<file path="config.mk">
export PLATFORM = asap7
export DESIGN_NAME = noc_output_port
export DESIGN_NICKNAME = d
export VERILOG_FILES = /design/src/rtl/noc_output_port.sv
export SDC_FILE = /design/constraint.sdc
export NUM_CORES = 1
export LEC_CHECK = 0
export CAP_MARGIN = 20
export CORE_MARGIN = 1.5
export CORE_UTILIZATION = 32
export CORNER = BC
export CTS_BUF_LIST = BUFx8_ASAP7_75t_R
export DETAILED_ROUTE_END_ITERATION = 16
export DONT_BUFFER_PORTS = 1
export PLACE_DENSITY_LB_ADDON = 0.05
export SLEW_MARGIN = 0
export SYNTH_ARGS = -nofsm -noshare
export SYNTH_HDL_FRONTEND = slang
export SYNTH_SLANG_ARGS = --single-unit
</file>
<file path="constraint.sdc">
# times in ps, capacitances in fF
create_clock -name clk -period 231 [get_ports clk]
set_input_delay 23.1 -clock clk [delete_from_list [all_inputs] [get_ports clk]]
set_output_delay 23.1 -clock clk [all_outputs]
set_load 0.5 [all_outputs]
</file>
<file path="src/rtl/noc_output_port.sv">
// Per-direction NoC output stage: flit mux, registered link, one-hot turn token, credit flow control.
// Optional NOC_OUT_STATS_EN adds accepted-flit and stall-cycle counters.
module noc_output_port #(
  parameter int unsigned DATA_W  = 8,
  parameter int unsigned CREDITS = 4,
  localparam int unsigned CW     = $clog2(CREDITS + 1)
) (
  input  logic              clk,
  input  logic              rst_n,
  input  logic [2:0]        port_select,
  input  logic              port_enable,
  input  logic [DATA_W-1:0] N_data_i,
  input  logic [DATA_W-1:0] S_data_i,
  input  logic [DATA_W-1:0] E_data_i,
  input  logic [DATA_W-1:0] W_data_i,
  input  logic [DATA_W-1:0] L_data_i,
  input  logic              credit_in,
  output logic [DATA_W-1:0] data_o,
  output logic              valid_o,
  output logic              port_full,
  output logic [4:0]        turn,
`ifdef NOC_OUT_STATS_EN
  output logic [15:0]       flit_cnt_o,
  output logic [15:0]       stall_cnt_o,
`endif
  output logic              err_o
);

  localparam logic [CW-1:0] CreditsMax = CW'(CREDITS);

  logic [DATA_W-1:0] r_data;
  logic              r_valid;
  logic [CW-1:0]     r_credits;
  logic [4:0]        r_turn;
  logic              r_err;

  logic              w_sel_ok;
  logic              w_no_credit;
  logic              w_accept;
  logic              w_err_set;
  logic [DATA_W-1:0] w_sel_flit;
  logic [CW-1:0]     w_credits_d;

  always_comb begin
    w_sel_ok    = (port_select <= 3'd4);
    w_no_credit = (r_credits == '0);
    w_accept    = port_enable && !w_no_credit && w_sel_ok;
  end

  always_comb begin
    w_sel_flit = '0;
    case (port_select)
      3'd0:    w_sel_flit = N_data_i;
      3'd1:    w_sel_flit = S_data_i;
      3'd2:    w_sel_flit = E_data_i;
      3'd3:    w_sel_flit = W_data_i;
      3'd4:    w_sel_flit = L_data_i;
      default: w_sel_flit = '0;
    endcase
  end

  // A simultaneous accept and credit return cancel; a lone credit return saturates at CREDITS.
  always_comb begin
    w_credits_d = r_credits;
    if (w_accept && !credit_in) begin
      w_credits_d = r_credits - CW'(1);
    end else if (credit_in && !w_accept && (r_credits != CreditsMax)) begin
      w_credits_d = r_credits + CW'(1);
    end
  end

  always_comb begin
    w_err_set = (port_enable && (w_no_credit || !w_sel_ok)) ||
                (credit_in && !w_accept && (r_credits == CreditsMax));
  end

  always_ff @(posedge clk or negedge rst_n) begin
    if (!rst_n) begin
      r_data    <= '0;
      r_valid   <= 1'b0;
      r_credits <= CreditsMax;
      r_turn    <= 5'b10000;
      r_err     <= 1'b0;
    end else begin
      if (w_accept) begin
        r_data <= w_sel_flit;
      end
      r_valid   <= w_accept;
      r_credits <= w_credits_d;
      r_turn    <= {r_turn[0], r_turn[4:1]};
      r_err     <= r_err | w_err_set;
    end
  end

`ifdef NOC_OUT_STATS_EN
  logic [15:0] r_flit_cnt;
  logic [15:0] r_stall_cnt;

  always_ff @(posedge clk or negedge rst_n) begin
    if (!rst_n) begin
      r_flit_cnt  <= '0;
      r_stall_cnt <= '0;
    end else begin
      if (w_accept) begin
        r_flit_cnt <= r_flit_cnt + 16'd1;
      end
      if (port_enable && w_no_credit) begin
        r_stall_cnt <= r_stall_cnt + 16'd1;
      end
    end
  end

  assign flit_cnt_o  = r_flit_cnt;
  assign stall_cnt_o = r_stall_cnt;
`endif

  assign data_o    = r_data;
  assign valid_o   = r_valid;
  assign port_full = w_no_credit;
  assign turn      = r_turn;
  assign err_o     = r_err;

endmodule

</file>
==> impl_metrics.toml, run 1 <==
[worst_hold_path]
hold_path_end = "err_o"
hold_depth = 2
min-delay-start = "port_enable"
hold_class = "input pin to register"

[worst_setup_path]
timing.rr.end = "r_credits[1]"
crit_family = "simple AND/OR/NAND/NOR gates"
worstSetupPathType = "register to register"
path_cells = "AND3x1, OR2x2, INVx2, AND4x1, OR3x1"
crit_buf_inv = 1
cpPeakStageDelay_ps = 56
critPathMaxFanout = 12
start_kind = "register"
regToRegStartpoint = "r_credits[0]"
worstSetupEndpointType = "register"
required_ps = 252
r2r_cells = 5
cp_slowest_cell = "DFFASRHQNx1"
cp.arrival_ps = 202
r2r_slack_ps = 50

[placed_design]
dp_hpwl_um = 339
place_congestion = 0.517
portBuffers = 0

[finish]
fill_cells = 253
nNetsFinal = 187
area_growth_syn_to_layout_pct = 15.8
final_cell_mix = "INVx1, DFFASRHQNx1, TIEHIx1"
antenna_cells = 0
layout_commonest_cell = "INVx1"
drive_gt1_share_pct = 24.5
register_area_um2 = 6.82
multi_input_area_um2 = 7.98

[clock_network]
clkLatencyLatePin_ps = 34
post-cts-setup-buffers = 0
clk_path_buf_depth = 2
cts_tree = "done"
cts_inserted_buffers = 3
cts_sinks = 18
cts-root-buf = "BUFx8"
post_cts_resized = 0
clk_pin_slew_ps = 11
cts_max_level = 1

[pwr]
p_per_area_nw_per_um2 = 24100
power_leakage_nw = 7.88
swShare_pct = 30.6
pwr-share-clk_pct = 25.5
comb_power_share_pct = 35.1
power.internal_uw = 318
switchingPower_uw = 140
irDropWorstVdd_mv = 3.98
pwr-share-seq_pct = 39.4

[sta]
fin_worst_skew_ps = 1.47
fin_crit_sh_pct = 78.3
min_period_ps = 181
setup_tns_ps = 0
fmax_mhz = 5530
rsz0062_at_grt = "false"
relSlewSlack_pct = 80.7
tightest_slew_ps = 61.9
setup_viol = 0
drv_slew = 0
whs_ps = 2.27
hold_viol_final = 0

[logic_synthesis]
yosysSeqAreaShare_pct = 41.6
ys_types = 22
ys_ff_latch = 18
syn_area_per_cell_um2 = 0.135
synthCells = 121
synth_area_um2 = 16.4
synth_warnings = 1

[die]
die-area_um2 = 103
die-height_um = 10.2
core_um2 = 50.0
top_level_ports = 63
die_w_um = 10.2
std_cell_rows = 26
start_util_pct = 32.8

[grt]
grt.overflow.total = 0
grt_pass1_vias = 1117
grt_pass1_wl_um = 615
grt.total_usage_pct = 4.83
grt_max_degree = 19

[flow_run]
maxCapViolCount = 0

[route]
routedWlPerCell_um = 2.11
post_drt_via_cell_ratio = 6.18
drcViolationCount = 0
vias = 1181
drt-total-wl_um = 403
first_pass_iters = 3
ant_nets = 0
drt-initial-drc-count = 35

[outcome]
status = "finished clean"
## registers in the layout, indices dropped and copies added, names as in the netlist
name,count
err_o,1
data_o,8
turn,5
r_credits,3
valid_o,1
## repair_timing
item,in CTS,in global routing
endpoints found under the setup margin,0,0
hold buffers,2,0
endpoints found under the hold margin,18,0
## worst max-delay path by stage
stage                 start            to  slack, ps  cells past startpoint
2_1_floorplan  r_credits[0]     data_o[0]         73                      5
3_3_place_gp   r_credits[0]  r_credits[1]         54                      5
3_5_place_dp   r_credits[0]  r_credits[1]         50                      5
4_1_cts        r_credits[0]  r_credits[1]         50                      5
5_1_grt        r_credits[0]  r_credits[1]         43                      5
6_report       r_credits[0]  r_credits[1]         50                      5
## Yosys cell counts (all sizes together)
cell / number / area [µm²]
AO221: 5 / 0.729
INV: 23 / 1.04
DFFASRHQN: 18 / 6.82
AND4: 1 / 0.102
AND3: 6 / 0.525
OR3: 4 / 0.350
NAND2: 1 / 0.0875
TIEHI: 1 / 0.0437
OAI21: 1 / 0.117
OA21: 9 / 0.919
NAND3: 1 / 0.160
AO21: 11 / 0.962
BUF: 5 / 0.510
AO22: 16 / 2.10
AND2: 11 / 0.962
OA211: 1 / 0.117
OA22: 3 / 0.437
NOR2: 3 / 0.321
OR2: 1 / 0.0875
## power by group through the flow
stage | clock network (mW) | registers (mW) | logic, mW
after floorplan | 0 | 0.180 | 0.152
after global placement | 0 | 0.182 | 0.160
after detailed placement | 0 | 0.182 | 0.161
after CTS | 0.118 | 0.180 | 0.164
after global routing | 0.121 | 0.183 | 0.173
final | 0.117 | 0.181 | 0.161
## routing by layer
layer  up-vias  wire, µm  global-route usage (%)
M4          35        60                    3.29
M6           0         0                       0
M2         616       152                    10.9
M7           -         0                       0
M3          90       158                    7.37
M5           0        32                    2.66
M1         440         -                       -
## through the flow
stage / utilization, % / setup slack (ps) / area (µm²) / power (mW) / instances
2_1_floorplan: - / 72.6 / 17.1 / 0.332 / 138
4_1_cts: 37.9 / 49.8 / 19.0 / 0.463 / 191
6_report: 37.9 / 50.1 / 19.0 / 0.458 / 191
3_5_place_dp: 36.2 / 50.1 / 18.1 / 0.343 / 185
3_3_place_gp: 36.2 / 53.9 / 18.1 / 0.343 / 185
5_1_grt: 37.9 / 42.8 / 19.0 / 0.477 / 191
## worst reg2reg max path, delay by kind of cell, from the launching register on
family,cells,stage delay (ps)
buffers and inverters,1,24
and+or+nand+nor,4,88
DFF,1,56
## kinds of logic (layout without fill, tap and decap cells)
group,after synthesis,in the layout,share of synthesized area [%]
DFF,18,18,41.6
other,1,18,0.267
and+or+nand+nor,28,28,15.8
buffers and inverters,28,29,9.43
AOI/OAI and AO/OA,46,46,32.8
## final cells by class
type	count	area share (%)
inverter	23	5.45
timing repair buffer	2	0.768
tie	18	4.15
sequential	18	35.9
clock buffer	4	3.69
tap	52	7.99
multi-input combinational	74	42.0
Note: power is estimated with default switching activity, not from simulation.
==> run 2: changes to the inputs <==
==> constraint.sdc (replaced) <==
# times in ps, capacitances in fF
create_clock -name clk -period 190 [get_ports clk]
set_input_delay 19 -clock clk [delete_from_list [all_inputs] [get_ports clk]]
set_output_delay 19 -clock clk [all_outputs]
set_load 0.5 [all_outputs]
==> impl_metrics.toml, run 2 (synthesis gave the netlist of run 1 again) <==
[pwr]
irDropWorstVdd_mv = 3.85
power_leakage_nw = 8.00
p_per_area_nw_per_um2 = 29300
power_uw = 562

[die]
die-area_um2 = 103
start_util_pct = 32.8
std_cell_rows = 26
die_w_um = 10.2
die-height_um = 10.2
top_level_ports = 63
core_um2 = 50.0

[worst_hold_path]
min-delay-start = "credit_in"
hold_depth = 2
hold_path_end = "err_o"
hold_class = "input pin to register"

[placed_design]
dp_hpwl_um = 343
pre_cts_ws_ps = 17.4
place_congestion = 0.511
placed_cell_area_um2 = 18.2
dp.cells = 186
portBuffers = 0

[route]
drt-total-wl_um = 398
drt-initial-drc-count = 11
drcViolationCount = 0
routedWlPerCell_um = 2.06
vias = 1206
post_drt_via_cell_ratio = 6.25
ant_nets = 0
first_pass_iters = 3

[clock_network]
cts_max_level = 1
post_cts_resized = 0
cts_tree = "done"
cts-root-buf = "BUFx8"
cts_inserted_buffers = 3
clk_pin_slew_ps = 11
cts_sinks = 18
clkLatencyLatePin_ps = 34
clk_path_buf_depth = 2

[finish]
drive_gt1_share_pct = 25.5
fill_cells = 253
final_cell_mix = "INVx1, DFFASRHQNx1, TIEHIx1"
instances_no_fill = 193
area_growth_syn_to_layout_pct = 16.8
postLayoutCoreUtil_pct = 38.3
largest_register_ffs = 8
finalInstanceArea_um2 = 19.1
layout_commonest_cell = "INVx1"
nNetsFinal = 189
antenna_cells = 0

[worst_setup_path]
critPathMaxFanout = 12
start_kind = "register"
worstSetupPathType = "register to register"
path_cells = "AND3x1, OR2x2, INVx2, AND4x1, OR3x1"
crit_buf_inv = 1
regToRegStartpoint = "r_credits[2]"
cpPeakStageDelay_ps = 52
r2r_cells = 5
r2r_slack_ps = 17
cp_slowest_cell = "DFFASRHQNx1"
timing.rr.end = "r_credits[1]"
required_ps = 211
crit_family = "simple AND/OR/NAND/NOR gates"
cp.arrival_ps = 194
worstSetupEndpointType = "register"

[flow_run]
maxCapViolCount = 0

[sta]
min_period_ps = 173
fin_ws_ps = 17.3
drv_slew = 0
fmax_mhz = 5790
fin_crit_sh_pct = 90.9
hold_viol_final = 0
setup_tns_ps = 0
whs_ps = 1.47
rsz0062_at_grt = "false"
tightest_slew_ps = 60.1
relSlewSlack_pct = 81.2
fin_worst_skew_ps = 1.45
setup_viol = 0

[outcome]
status = "finished clean"

[grt]
grt_max_degree = 19
grt.overflow.total = 0
grt_pass1_wl_um = 616
grt_pass1_vias = 1179
grt.total_usage_pct = 4.83
[run 2: cell types whose count changed in the layout (fill, tap and decap cells not counted)]
| cell | previous run | this run |
|---|---|---|
| BUFx3 | 0 | 1 |
| BUFx2 | 2 | 3 |
[run 2: worst max path at each step]
| stage | from | to | slack, ps | depth (start not counted) |
|---|---|---|---|---|
| after floorplan | r_credits[0] | data_o[0] | 32 | 5 |
| after global placement | r_credits[2] | r_credits[1] | 20 | 5 |
| after detailed placement | r_credits[2] | r_credits[1] | 17 | 5 |
| after CTS | r_credits[2] | r_credits[1] | 18 | 5 |
| after global routing | r_credits[2] | r_credits[1] | 10 | 5 |
| final | r_credits[2] | r_credits[1] | 17 | 5 |
[run 2: final cells by class]
cell class	instances	area (µm²)	area share (%)
timing repair buffer	4	0.306	1.60
tap	52	1.52	7.92
inverter	23	1.04	5.41
sequential	18	6.82	35.6
multi-input combinational	74	7.98	41.7
tie	18	0.787	4.11
clock buffer	4	0.700	3.66
[run 2: what timing repair did]
item / in CTS / in global routing
hold endpoints to repair: 19 / 0
setup buffers: 0 / 0
hold buffers: 3 / 0
setup endpoints to repair: 0 / 0
[run 2: routing by layer]
metal	GRT usage, %	wire, µm
M5	2.62	32
M4	2.80	58
M2	10.5	149
M3	8.05	158
M7	0	0
M6	0	0
[run 2: power by group]
part           total (mW)  internal [mW]  switching, mW
registers           0.215          0.191         0.0242
logic               0.205          0.106         0.0992
clock network       0.141         0.0950         0.0464
total               0.562          0.392          0.170
